Note: the PDK is modified. The flow below ran on ASAP7 with modified .lib files, in which the cells' delays, pin capacitances and power were randomly rescaled. The results are therefore not those of the original ASAP7. The other PDK files (.lef, .gds, wire RC) are unchanged.

<file path="src/rtl/trellis_decision_packer.sv">
// Trellis decision packer: qualifies, inverts and differentially decodes
// hard decisions, packs them MSB-first into bytes and buffers them in a FIFO.
module trellis_decision_packer #(
    parameter int DEPTH_LOG2 = 4
) (
    input  logic                  clk,
    input  logic                  reset,
    input  logic                  symEn,
    input  logic                  decision,
    input  logic                  invert,
    input  logic                  diffEnable,
    input  logic                  resync,
    input  logic                  clearStatus,
    output logic [7:0]            byteOut,
    output logic                  byteValid,
    input  logic                  byteReady,
    output logic [DEPTH_LOG2:0]   fillLevel,
    output logic                  overflow
);

    localparam int DEPTH = 1 << DEPTH_LOG2;
    localparam logic [DEPTH_LOG2:0] FULL_LEVEL = (DEPTH_LOG2 + 1)'(DEPTH);

    logic [6:0]            r_shift;
    logic [2:0]            r_bitCount;
    logic                  r_prevBit;
    logic [7:0]            r_pushData;
    logic                  r_pushPending;
    logic [7:0]            r_mem [DEPTH];
    logic [DEPTH_LOG2-1:0] r_wrPtr;
    logic [DEPTH_LOG2-1:0] r_rdPtr;
    logic [DEPTH_LOG2:0]   r_count;
    logic                  r_overflow;

    logic w_d;
    logic w_b;
    logic w_full;
    logic w_pop;
    logic w_push;
    logic w_drop;

    // Decision conditioning: inversion then optional differential decode
    always_comb begin
        w_d = decision ^ invert;
        w_b = diffEnable ? (w_d ^ r_prevBit) : w_d;
    end

    // FIFO handshake qualifiers; a pop frees the slot for a same-cycle write
    always_comb begin
        w_full = (r_count == FULL_LEVEL);
        w_pop  = byteValid & byteReady;
        w_push = r_pushPending & (~w_full | w_pop);
        w_drop = r_pushPending & w_full & ~w_pop;
    end

    // Bit assembly; resync restarts the byte, a coincident bit becomes its MSB
    always_ff @(posedge clk) begin
        if (reset) begin
            r_shift       <= '0;
            r_bitCount    <= '0;
            r_prevBit     <= 1'b0;
            r_pushData    <= '0;
            r_pushPending <= 1'b0;
        end else begin
            r_pushPending <= 1'b0;
            if (symEn) begin
                r_prevBit <= w_d;
                if (resync) begin
                    r_shift    <= {6'b0, w_b};
                    r_bitCount <= 3'd1;
                end else begin
                    r_shift    <= {r_shift[5:0], w_b};
                    r_bitCount <= r_bitCount + 3'd1;
                    if (r_bitCount == 3'd7) begin
                        r_pushData    <= {r_shift, w_b};
                        r_pushPending <= 1'b1;
                    end
                end
            end else if (resync) begin
                r_shift    <= '0;
                r_bitCount <= '0;
            end
        end
    end

    // FIFO storage, written only when a push is accepted
    always_ff @(posedge clk) begin
        if (w_push) begin
            r_mem[r_wrPtr] <= r_pushData;
        end
    end

    // FIFO pointers and occupancy
    always_ff @(posedge clk) begin
        if (reset) begin
            r_wrPtr <= '0;
            r_rdPtr <= '0;
            r_count <= '0;
        end else begin
            if (w_push) begin
                r_wrPtr <= r_wrPtr + 1'b1;
            end
            if (w_pop) begin
                r_rdPtr <= r_rdPtr + 1'b1;
            end
            unique case ({w_push, w_pop})
                2'b10:   r_count <= r_count + 1'b1;
                2'b01:   r_count <= r_count - 1'b1;
                default: r_count <= r_count;
            endcase
        end
    end

    // Sticky overflow; a drop in the clearing cycle keeps it set
    always_ff @(posedge clk) begin
        if (reset) begin
            r_overflow <= 1'b0;
        end else if (w_drop) begin
            r_overflow <= 1'b1;
        end else if (clearStatus) begin
            r_overflow <= 1'b0;
        end
    end

    // Output view; head byte is masked to zero while empty
    always_comb begin
        byteValid = (r_count != '0);
        byteOut   = byteValid ? r_mem[r_rdPtr] : 8'h00;
        fillLevel = r_count;
        overflow  = r_overflow;
    end

endmodule

</file>
<file path="config.mk">
export PLATFORM = asap7
export DESIGN_NAME = trellis_decision_packer
export DESIGN_NICKNAME = d
export VERILOG_FILES = /design/src/rtl/trellis_decision_packer.sv
export SDC_FILE = /design/constraint.sdc
export NUM_CORES = 1
export LEC_CHECK = 0
export BC_NLDM_LIB_FILES = /design/modified/asap7sc7p5t_AO_RVT_FF_nldm_211120.lib /design/modified/asap7sc7p5t_INVBUF_RVT_FF_nldm_220122.lib /design/modified/asap7sc7p5t_OA_RVT_FF_nldm_211120.lib /design/modified/asap7sc7p5t_SIMPLE_RVT_FF_nldm_211120.lib /design/modified/asap7sc7p5t_SEQ_RVT_FF_nldm_220123.lib
export BUFFER_PORTS_ARGS = -buffer_cell BUFx2_ASAP7_75t_R
export CAP_MARGIN = 5
export CORE_ASPECT_RATIO = 1.4
export CORE_MARGIN = 2.5
export CORE_UTILIZATION = 60
export CORNER = BC
export DETAILED_ROUTE_END_ITERATION = 8
export PLACE_DENSITY = 0.81
export SYNTH_ARGS = -nofsm -noshare
export SYNTH_HDL_FRONTEND = slang
export SYNTH_SLANG_ARGS = --single-unit
</file>
<file path="constraint.sdc">
# times in ps, capacitances in fF
create_clock -name clk -period 540 [get_ports clk]
set_input_delay 108 -clock clk [delete_from_list [all_inputs] [get_ports clk]]
set_output_delay 108 -clock clk [all_outputs]
set_load 5 [all_outputs]
</file>
<file path="asap7_excerpts/config.mk">
# Excerpt of asap7/config.mk
# The design's config.mk overrides what is set with ?=.
export DONT_USE_CELLS          = *x1p*_ASAP7* *xp*_ASAP7*
export DONT_USE_CELLS          += SDF* ICG*
export IO_PLACER_H             ?= M4
export IO_PLACER_V             ?= M5
export MIN_ROUTING_LAYER       ?= M2
export MIN_CLK_ROUTING_LAYER   ?= M4
export MAX_ROUTING_LAYER       ?= M7
</file>
<file path="asap7_excerpts/tech.lef">
# Excerpt of asap7/lef/asap7_tech_1x_201209.lef
LAYER M2
  TYPE ROUTING ;
  DIRECTION HORIZONTAL ;
  WIDTH 0.018 ;
  PITCH 0.045 0.036 ;
END M2
LAYER M3
  TYPE ROUTING ;
  DIRECTION VERTICAL ;
  PITCH 0.036 ;
  WIDTH 0.018 ;
END M3
LAYER M4
  TYPE ROUTING ;
  DIRECTION HORIZONTAL ;
  PITCH 0.048 ;
  WIDTH 0.024 ;
END M4
LAYER M5
  TYPE ROUTING ;
  DIRECTION VERTICAL ;
  PITCH 0.048 ;
  WIDTH 0.024 ;
END M5
LAYER M6
  TYPE ROUTING ;
  DIRECTION HORIZONTAL ;
  PITCH 0.064 ;
  WIDTH 0.032 ;
END M6
LAYER M7
  TYPE ROUTING ;
  DIRECTION VERTICAL ;
  PITCH 0.064 ;
  WIDTH 0.032 ;
  TYPE ROUTING ;
  DIRECTION VERTICAL ;
END M7
# Excerpt of asap7/lef/asap7sc7p5t_28_R_1x_220121a.lef
SITE asap7sc7p5t
  CLASS CORE ;
  SIZE 0.054 BY 0.270 ;
END asap7sc7p5t
</file>
<file path="asap7_excerpts/setRC.tcl">
# Excerpt of asap7/setRC.tcl
# kohm/um and fF/um, for estimates until the routed wires are extracted.
set_layer_rc -layer M2 -resistance 4.62311E-02 -capacitance 1.84542E-01
set_layer_rc -layer M3 -resistance 3.63251E-02 -capacitance 1.53955E-01
set_layer_rc -layer M4 -resistance 2.03083E-02 -capacitance 1.89434E-01
set_layer_rc -layer M5 -resistance 1.93005E-02 -capacitance 1.71593E-01
set_layer_rc -layer M6 -resistance 1.18619E-02 -capacitance 1.76146E-01
set_layer_rc -layer M7 -resistance 1.25311E-02 -capacitance 1.47030E-01
set_wire_rc -signal -resistance 3.23151E-02 -capacitance 1.73323E-01
set_wire_rc -clock -resistance 5.13971E-02 -capacitance 1.44549E-01
</file>
<file path="asap7_excerpts/modified/cells.lib">
/* modified .lib: these are not the original PDK's values */
/* Excerpt of the modified library that the flow read. It holds, for a selection of cell families,
   the type with the most total area after synthesis. It also covers part of the worst setup path
   after layout. Some of that path's arcs have their delay table, with only the index points near
   the path's slews and loads. Of an arc's conditions, only those that set its delay on the path are
   kept. Further tables are examples, with their first few index points only. Units and nominal
   conditions, the same in each file, are given once. Everything else is left out. */
/* /design/modified/asap7sc7p5t_AO_RVT_FF_nldm_211120.lib (modified) */
library (asap7sc7p5t_AO_RVT_FF_nldm_211120) {
  delay_model : table_lookup;
  capacitive_load_unit (1,ff);
  leakage_power_unit : "1pW";
  time_unit : "1ps";
  voltage_unit : "1V";
  nom_voltage : 0.77;
  lu_table_template (delay_template_7x7_x1) {
    variable_1 : input_net_transition;
    variable_2 : total_output_net_capacitance;
  }
  power_lut_template (power_template_7x7_x1) {
    variable_1 : input_transition_time;
    variable_2 : total_output_net_capacitance;
  }
  cell (AO21x1_ASAP7_75t_R) {
    area : 0.08748;
    pin (Y) {
      direction : output;
      function : "(A1 * A2) + (B)";
      max_capacitance : 46.08;
      timing () {
        related_pin : "B";
        timing_sense : positive_unate;
        timing_type : combinational;
        when : "(!A1 * A2)";
        cell_fall (delay_template_7x7_x1) {
          index_1 ("10, 20");
          index_2 ("0.72, 1.44");
          values ( \
            "18.8378, 21.3939", \
            "21.2815, 23.863" \
          );
        }
      }
    }
    pin (A1) {
      direction : input;
      capacitance : 0.731609;
    }
    pin (A2) {
      direction : input;
      capacitance : 0.748324;
    }
    pin (B) {
      direction : input;
      capacitance : 0.748666;
    }
  }
  cell (AOI21x1_ASAP7_75t_R) {
    area : 0.11664;
    leakage_power () {
      value : 62.2103;
    }
    pin (Y) {
      direction : output;
      function : "(!A1 * !B) + (!A2 * !B)";
      max_capacitance : 23.04;
      internal_power () {
        related_pin : "B";
        when : "(!A1 * !A2)";
        rise_power (power_template_7x7_x1) {
          index_1 ("5, 10, 20");
          index_2 ("0.36, 0.72, 1.44");
          values ( \
            "0.522928, 0.530627, 0.538629", \
            "0.514128, 0.518399, 0.525934", \
            "0.520962, 0.52249, 0.525232" \
          );
        }
      }
    }
    pin (A1) {
      direction : input;
      capacitance : 1.46295;
    }
    pin (A2) {
      direction : input;
      capacitance : 1.28593;
    }
    pin (B) {
      direction : input;
      capacitance : 1.46511;
    }
  }
}
/* /design/modified/asap7sc7p5t_INVBUF_RVT_FF_nldm_220122.lib (modified) */
library (asap7sc7p5t_INVBUF_RVT_FF_nldm_211120) {
  lu_table_template (delay_template_7x7_x1) {
    variable_1 : input_net_transition;
    variable_2 : total_output_net_capacitance;
  }
  cell (BUFx2_ASAP7_75t_R) {
    area : 0.0729;
    leakage_power () {
      value : 53.9267;
    }
    pin (Y) {
      direction : output;
      function : "A";
      max_capacitance : 92.16;
    }
    pin (A) {
      direction : input;
      capacitance : 0.784777;
    }
  }
  cell (BUFx3_ASAP7_75t_R) {
    area : 0.08748;
    pin (Y) {
      direction : output;
      function : "A";
      max_capacitance : 92.16;
      timing () {
        related_pin : "A";
        timing_sense : positive_unate;
        timing_type : combinational;
        cell_rise (delay_template_7x7_x1) {
          index_1 ("10, 20");
          index_2 ("11.52, 23.04, 46.08");
          values ( \
            "26.4172, 38.2438, 61.6921", \
            "29.5073, 41.3378, 64.8038" \
          );
        }
      }
    }
    pin (A) {
      direction : input;
      capacitance : 0.943178;
    }
  }
  cell (INVx1_ASAP7_75t_R) {
    area : 0.04374;
    leakage_power () {
      value : 23.4837;
    }
    pin (Y) {
      direction : output;
      function : "!A";
      max_capacitance : 46.08;
      timing () {
        related_pin : "A";
        timing_sense : negative_unate;
        timing_type : combinational;
        cell_fall (delay_template_7x7_x1) {
          index_1 ("20, 40, 80");
          index_2 ("0.72, 1.44");
          values ( \
            "13.0224, 17.7803", \
            "16.3643, 22.7792", \
            "20.3107, 28.9187" \
          );
        }
      }
    }
    pin (A) {
      direction : input;
      capacitance : 0.840971;
    }
  }
}
/* /design/modified/asap7sc7p5t_OA_RVT_FF_nldm_211120.lib (modified) */
library (asap7sc7p5t_OA_RVT_FF_nldm_211120) {
  lu_table_template (delay_template_7x7_x1) {
    variable_1 : input_net_transition;
    variable_2 : total_output_net_capacitance;
  }
  cell (OA211x2_ASAP7_75t_R) {
    area : 0.11664;
    leakage_power () {
      value : 81.3038;
    }
    pin (Y) {
      direction : output;
      function : "(A1 * B * C) + (A2 * B * C)";
      max_capacitance : 92.16;
    }
    pin (A1) {
      direction : input;
      capacitance : 0.514108;
    }
    pin (A2) {
      direction : input;
      capacitance : 0.541898;
    }
    pin (B) {
      direction : input;
      capacitance : 0.415166;
    }
    pin (C) {
      direction : input;
      capacitance : 0.424898;
    }
  }
  cell (OA21x2_ASAP7_75t_R) {
    area : 0.10206;
    pin (Y) {
      direction : output;
      function : "(A1 * B) + (A2 * B)";
      max_capacitance : 92.16;
      timing () {
        related_pin : "A2";
        timing_sense : positive_unate;
        timing_type : combinational;
        cell_fall (delay_template_7x7_x1) {
          index_1 ("10, 20, 40");
          index_2 ("1.44, 2.88");
          values ( \
            "27.6147, 31.2901", \
            "32.1446, 35.8377", \
            "39.2272, 43.0743" \
          );
        }
      }
    }
    pin (A1) {
      direction : input;
      capacitance : 0.587439;
    }
    pin (A2) {
      direction : input;
      capacitance : 0.616065;
    }
    pin (B) {
      direction : input;
      capacitance : 0.604505;
    }
  }
}
/* /design/modified/asap7sc7p5t_SIMPLE_RVT_FF_nldm_211120.lib (modified) */
library (asap7sc7p5t_SIMPLE_RVT_FF_nldm_250407) {
  lu_table_template (delay_template_7x7) {
    variable_1 : input_net_transition;
    variable_2 : total_output_net_capacitance;
  }
  power_lut_template (power_template_7x7) {
    variable_1 : input_transition_time;
    variable_2 : total_output_net_capacitance;
  }
  cell (AND2x2_ASAP7_75t_R) {
    area : 0.08748;
    cell_leakage_power : 62.1449;
    leakage_power () {
      value : 62.1449;
    }
    pin (Y) {
      direction : output;
      function : "(A * B)";
      max_capacitance : 92.16;
      timing () {
        related_pin : "A";
        timing_sense : positive_unate;
        timing_type : combinational;
        cell_rise (delay_template_7x7) {
          index_1 ("5, 10, 20");
          index_2 ("1.44, 2.88");
          values ( \
            "19.4975, 22.8361", \
            "20.7989, 24.1343", \
            "23.1215, 26.4746" \
          );
        }
      }
    }
    pin (A) {
      direction : input;
      capacitance : 0.746496;
    }
    pin (B) {
      direction : input;
      capacitance : 0.761655;
    }
  }
  cell (FAx1_ASAP7_75t_R) {
    area : 0.20412;
    cell_leakage_power : 146.884;
    leakage_power () {
      value : 146.884;
    }
    pin (CON) {
      direction : output;
      function : "(!A * !B) + (!A * !CI) + (!B * !CI)";
      max_capacitance : 46.08;
      timing () {
        related_pin : "A";
        timing_sense : negative_unate;
        timing_type : combinational;
        cell_rise (delay_template_7x7) {
          index_1 ("5, 10");
          index_2 ("0.72, 1.44");
          values ( \
            "14.1866, 18.0043", \
            "15.5544, 19.3849" \
          );
        }
      }
    }
    pin (SN) {
      direction : output;
      function : "(A * B * !CI) + (A * !B * CI) + (!A * B * CI) + (!A * !B * !CI)";
      max_capacitance : 46.08;
    }
    pin (A) {
      direction : input;
      capacitance : 2.14544;
    }
    pin (B) {
      direction : input;
      capacitance : 2.35408;
    }
    pin (CI) {
      direction : input;
      capacitance : 1.73385;
    }
  }
  cell (NAND2x1_ASAP7_75t_R) {
    area : 0.08748;
    cell_leakage_power : 56.9578;
    leakage_power () {
      value : 56.9578;
    }
    pin (Y) {
      direction : output;
      function : "(!A) + (!B)";
      max_capacitance : 46.08;
      timing () {
        related_pin : "A";
        timing_sense : negative_unate;
        timing_type : combinational;
        cell_rise (delay_template_7x7) {
          index_1 ("5, 10, 20");
          index_2 ("0.72, 1.44");
          values ( \
            "7.52229, 9.46448", \
            "9.11216, 11.066", \
            "11.9255, 14.2502" \
          );
        }
      }
      internal_power () {
        related_pin : "B";
        rise_power (power_template_7x7) {
          index_1 ("5, 10, 20");
          index_2 ("0.72, 1.44, 2.88");
          values ( \
            "0.303021, 0.3313, 0.357174", \
            "0.276373, 0.300908, 0.329445", \
            "0.266952, 0.28163, 0.301321" \
          );
        }
      }
    }
    pin (A) {
      direction : input;
      capacitance : 1.07898;
    }
    pin (B) {
      direction : input;
      capacitance : 1.08055;
    }
  }
  cell (NOR2x1_ASAP7_75t_R) {
    area : 0.08748;
    cell_leakage_power : 47.2491;
    leakage_power () {
      value : 47.2491;
    }
    pin (Y) {
      direction : output;
      function : "(!A * !B)";
      max_capacitance : 46.08;
      timing () {
        related_pin : "A";
        timing_sense : negative_unate;
        timing_type : combinational;
        cell_rise (delay_template_7x7) {
          index_1 ("5, 10");
          index_2 ("0.72, 1.44");
          values ( \
            "10.7772, 13.7777", \
            "12.713, 15.8093" \
          );
        }
      }
    }
    pin (A) {
      direction : input;
      capacitance : 1.3618;
    }
    pin (B) {
      direction : input;
      capacitance : 1.38024;
    }
  }
  cell (OR3x1_ASAP7_75t_R) {
    area : 0.08748;
    cell_leakage_power : 66.2541;
    leakage_power () {
      value : 66.2541;
    }
    pin (Y) {
      direction : output;
      function : "(A) + (B) + (C)";
      max_capacitance : 46.08;
      timing () {
        related_pin : "A";
        timing_sense : positive_unate;
        timing_type : combinational;
        cell_rise (delay_template_7x7) {
          index_1 ("5, 10");
          index_2 ("0.72, 1.44");
          values ( \
            "11.1838, 13.514", \
            "12.7593, 15.0924" \
          );
        }
      }
    }
    pin (A) {
      direction : input;
      capacitance : 0.738675;
    }
    pin (B) {
      direction : input;
      capacitance : 0.692901;
    }
    pin (C) {
      direction : input;
      capacitance : 0.730283;
    }
  }
  cell (XNOR2x2_ASAP7_75t_R) {
    area : 0.16038;
    cell_leakage_power : 98.7936;
    leakage_power () {
      value : 98.7936;
    }
    pin (Y) {
      direction : output;
      function : "(A * B) + (!A * !B)";
      max_capacitance : 92.16;
      timing () {
        related_pin : "A";
        timing_sense : non_unate;
        timing_type : combinational;
        cell_rise (delay_template_7x7) {
          index_1 ("5, 10");
          index_2 ("1.44, 2.88");
          values ( \
            "37.3235, 41.4049", \
            "39.4033, 43.4943" \
          );
        }
      }
    }
    pin (A) {
      direction : input;
      capacitance : 1.22293;
    }
    pin (B) {
      direction : input;
      capacitance : 1.1462;
    }
  }
}
/* /design/modified/asap7sc7p5t_SEQ_RVT_FF_nldm_220123.lib (modified) */
library (asap7sc7p5t_SEQ_RVT_FF_nldm_220123) {
  lu_table_template (delay_template_7x7) {
    variable_1 : input_net_transition;
    variable_2 : total_output_net_capacitance;
  }
  power_lut_template (passive_power_template_7x1) {
    variable_1 : input_transition_time;
  }
  cell (DFFHQNx1_ASAP7_75t_R) {
    area : 0.2916;
    leakage_power () {
      value : 96.4467;
    }
    pin (QN) {
      direction : output;
      function : "IQN";
      max_capacitance : 46.08;
      timing () {
        related_pin : "CLK";
        timing_sense : non_unate;
        timing_type : rising_edge;
        cell_rise (delay_template_7x7) {
          index_1 ("5, 10, 20");
          index_2 ("0.72, 1.44");
          values ( \
            "46.2442, 50.8081", \
            "48.3991, 52.9084", \
            "51.9116, 56.4783" \
          );
        }
      }
    }
    pin (CLK) {
      direction : input;
      capacitance : 0.657733;
      internal_power () {
        when : "(!D * !QN)";
        fall_power (passive_power_template_7x1) {
          index_1 ("5, 10");
          values ( \
            "0.992716, 0.984703" \
          );
        }
      }
    }
    pin (D) {
      direction : input;
      capacitance : 0.782901;
    }
    ff (IQN,IQNN) {
      clocked_on : "CLK";
      next_state : "!D";
    }
  }
}
</file>
# results with the modified .lib
== Use of the excerpt's cells after synthesis ==
{| class="wikitable"
|+ Instances and area
! cell !! number !! area (um2)
|-
| DFFHQNx1 || 166 || 48.406
|-
| NAND2x1 || 137 || 11.985
|-
| AOI21x1 || 66 || 7.698
|-
| OA211x2 || 66 || 7.698
|-
| OA21x2 || 74 || 7.552
|-
| AND2x2 || 74 || 6.474
|-
| INVx1 || 87 || 3.805
|-
| OR3x1 || 40 || 3.499
|-
| BUFx2 || 47 || 3.426
|-
| AO21x1 || 26 || 2.274
|-
| NOR2x1 || 18 || 1.575
|-
| XNOR2x2 || 5 || 0.802
|-
| BUFx3 || 5 || 0.437
|-
| FAx1 || 2 || 0.408
|-
| types not in the excerpt (24) || 72 || 8.558
|-
| all cells || 885 || 114.599
|}

== Cell delays on the worst setup path of the routed design ==
Loads are pin plus wire capacitance. Wire resistance can move a delay away from a plain table lookup.

* Kind: register to output
* Clock arrival at the launching flip-flop: 84.0 ps

{| class="wikitable"
|+ Arc by arc
! cell !! arc !! edges !! wire delay to the input (ps) !! input transition (ps) !! fanout !! load capacitance (fF) !! arc delay (ps)
|-
| DFFHQNx1 || CLK->QN || rise->rise || 0.0 || 15.9 || 1 || 0.95 || 52.0
|-
| BUFx3 || A->Y || rise->rise || 0.0 || 19.0 || 33 || 23.87 || 38.3
|-
| INVx1 || A->Y || rise->fall || 5.9 || 65.5 || 1 || 0.96 || 21.5
|-
| BUFx3 || A->Y || fall->fall || 0.0 || 28.9 || 32 || 20.59 || 38.7
|-
| OA211x2 || C->Y || fall->fall || 4.8 || 48.8 || 1 || 1.05 || 61.7
|-
| AO21x1 || B->Y || fall->fall || 0.1 || 16.0 || 1 || 1.42 || 22.7
|-
| OA21x2 || A2->Y || fall->fall || 0.2 || 13.7 || 1 || 1.65 || 29.7
|-
| AO21x1 || A2->Y || fall->fall || 0.4 || 14.1 || 1 || 1.08 || 19.9
|-
| BUFx2 || A->Y || fall->fall || 0.1 || 12.2 || 1 || 5.29 || 23.9
|}

* Data arrival time: 404.7 ps
* Data required time: 432.0 ps
* Slack: 27.3 ps

# results with the modified .lib
==> results by group <==
Layout
  • Area growth, synth to finish: 5.559%
  • Fin nets: 888
  • Final core utilization: 65.41%
  • Share of layout cells above drive strength 1: 33.26%
  • Antenna diode count: 0

STA
  • RSZ-0062 raised after global routing: false
  • Setup WS post-layout: 27.31 ps
  • Worst relative slew slack: 32.94%
  • Minimum clock period after layout: 512.7 ps
  • Fmax: 1950 MHz
  • Fin. Hold Viols: 0
  • Final cycle utilization of the critical path: 94.94%
  • Final setup violation count: 0
  • Tightest Pin Transition: 214.6 ps
  • Slew Limit Fails: 0
  • Clock Skew: 7.881 ps
  • Post-Route Setup TNS: 0 ps

Worst setup path
  • Critical path launch point type: flop
  • Worst path required time: 432 ps
  • Crit-path max FO: 33
  • CP arrival: 405 ps
  • Crit end category: output port
  • Reg-to-Reg End: fillLevel[3]$_SDFFE_PP0P_
  • Setup CP Type: flop to output port
  • Reg2Reg Launch Point: r_pushPending$_SDFF_PP0_
  • Reg2Reg Setup Slack: 113 ps
  • Worst r2r path cells: 9

Floorplan
  • Row cnt: 59
  • I/O pin count: 24
  • Die Height: 21.35 um
  • Core ar.: 184.9 um2
  • Die X: 16.68 um
  • Initial Util: 61.96%
  • Die area: 356.2 um2

Clock tree
  • Post-CTS Resized: 0
  • Htree depth: 4
  • CTS tree: done
  • Hold-fix buffers, CTS: 0
  • Root Driver: BUFx4
  • Clock-pin slew on the worst setup and hold paths: 16 ps
  • Clk buf depth: 2
  • Number of CTS-inserted buffers: 17
  • CTS Sinks: 166
  • Setup bufs post-CTS: 0
  • Latest clock arrival within the worst-skew pair: 85 ps

Placed design
  • Worst slack, placed: 76.09 ps
  • RePlAce Congestion: 0.5529
  • HPWL after DPL: 1476 um
  • PortBufs: 23

Synthesis
  • Syn Nets: 896
  • Post-Synthesis Cells: 885
  • Seq cells post-synth: 166
  • Post-Syn Area: 114.6 um2
  • Ys Warns: 1
  • Area share of the largest cell type after synthesis: 42.24%
  • Seq/Total Area, Yosys: 42.24%
  • Post-synth cell types: 38
  • Synth area leader: DFFHQNx1
  • FFs w/ async S/R, synth: 0%
  • Syn Area/Cell: 0.1295 um2
  • Top FF cell, synth: DFFHQNx1
  • Ranking of synthesized cells by area: DFFHQNx1 42%, NAND2x1 10%, AOI21x1 6.7%

Status
  • Status: completed

Worst hold path
  • Hold Path Cell Cnt: 2
  • Worst Hold Endpoint: r_shift[0]$_SDFFE_PP0P_
  • Hold path startpoint: reset
  • Hold Crit Class: input port to flop

Drt
  • Wire length on M4: 175 um
  • Wl on M2: 785 um
  • Routed length per instance: 2.093 um
  • Initial DRC Count: 256
  • Remaining routing DRC violations: 0
  • DR vias/cell: 7.209
  • Vias: 7223
  • DRT Wirelength: 2097 um
  • DRT Pass-1 Iters: 4
  • WL M3: 1098 um
  • Routed Antenna Nets: 0

Power
  • Peak VDD IR: 5.715 mV
  • PwrDens: 15870 nW/um2
  • Pleak: 62.89 nW

Global route
  • Vias in the first global route: 6913
  • Total track usage: 7.053%
  • Largest net degree at the start of global routing: 129
  • First-pass GRT wire length: 3327 um
  • Grt total ovfl: 0

Job
  • Max Cap Viol: 0
worst max-delay path: stages (launching register included):
cell and delay [ps]:
DFFHQNx1 52, BUFx3 38, INVx1 21, BUFx3 39
OA211x2 62, AO21x1 23, OA21x2 30, AO21x1 20
BUFx2 24
metal layers:
layer / share of wire [%] / GRT usage, % / up-vias
M1: - / - / 2915
M2: 37 / 14.89 / 3959
M3: 52 / 15.15 / 327
M4: 8.3 / 2.285 / 22
M5: 1.8 / 1.725 / 0
M6: 0 / 0 / 0
M7: 0 / 0 / -
synthesized netlist by cell type, types with 2 or more instances:
library cell,number
AND2x2,74
AND3x1,24
AND3x2,3
AND3x4,2
AND4x1,4
AND4x2,2
AO21x1,26
AOI21x1,66
BUFx2,47
BUFx3,5
BUFx6f,2
DFFHQNx1,166
FAx1,2
INVx1,87
INVx3,2
NAND2x1,137
NOR2x1,18
NOR3x1,2
OA211x2,66
OA21x2,74
OAI21x1,4
OAI22x1,8
OR2x2,3
OR3x1,40
OR4x1,2
OR5x1,2
XNOR2x2,5
XOR2x2,2
power by group:
| part | internal [W] | switching (W) | leakage, nW | total [W] |
|---|---|---|---|---|
| registers | 0.000657 | 0.0000176 | 15.7 | 0.000675 |
| logic | 0.000343 | 0.000262 | 44.6 | 0.000605 |
| clock network | 0.000438 | 0.000203 | 2.62 | 0.000640 |
| total | 0.00144 | 0.000482 | 62.9 | 0.00192 |
worst max-delay path by stage:
stage	from	slack [ps]	to	depth (start not counted)
after detailed placement	byteReady	76	fillLevel[3]$_SDFFE_PP0P_	10
after global routing	flop	14	byteOut[4]	8
final	flop	27	byteOut[3]	8
after floorplan	byteReady	130	fillLevel[3]$_SDFFE_PP0P_	9
after global placement	byteReady	86	fillLevel[3]$_SDFFE_PP0P_	10
after CTS	flop	34	byteOut[3]	8
stage by stage:
| step | power [W] | instances | area, um2 | hold slack [ps] |
|---|---|---|---|---|
| finish | 0.001920 | 1002 | 121.0 | 38.77 |
| global route | 0.001952 | 1002 | 121.0 | 36.36 |
| CTS | 0.001914 | 1001 | 120.7 | 35.58 |
| detailed placement | 0.001295 | 975 | 116.1 | 51.56 |
| global placement | 0.001292 | 975 | 116.1 | 51.36 |
| floorplan | 0.001189 | 885 | 114.6 | 49.75 |
layout by cell type (no fill, tap or decap), drive strengths merged, types with 2 or more instances in the layout:
master / count
AND2: 75
AND3: 29
AND4: 6
AO21: 26
AOI21: 66
BUF: 51
DFFHQN: 166
FA: 2
INV: 92
NAND2: 137
NOR2: 18
NOR3: 3
OA21: 74
OA211: 66
OAI21: 4
OAI22: 8
OR2: 4
OR3: 42
OR4: 2
OR5: 2
XNOR2: 6
XOR2: 2
flip-flops by register name, summed over array words and instances, names as in the netlist, named ones only:
register / flops
r_wrPtr: 4
r_pushData: 8
r_rdPtr: 4
r_mem: 128
r_pushPending: 1
fillLevel: 5
r_bitCount: 3
overflow: 1
r_shift: 7
r_prevBit: 1
cells by family (layout without fill, tap and decap cells):
kind of cell	after synthesis	in the layout	share of synthesized area (%)
AOI/OAI and AO/OA	246	246	23.66
DFF	166	166	42.24
xor gates and xnor gates	8	8	1.132
buffers and inverters	144	143	7.226
and+or+nand+nor	319	319	25.38
adders and majority gates	2	2	0.3562
final cells by class:
class                      count  area [um2]
clock inverter                 3      0.2479
timing repair buffer          28       2.697
inverter                      89       3.951
fill                         968       63.98
clock buffer                  23       4.287
tap                          118       3.441
multi-input combinational    575       57.91
sequential                   166       48.43
No activity file was read; power rests on OpenSTA's default activity.
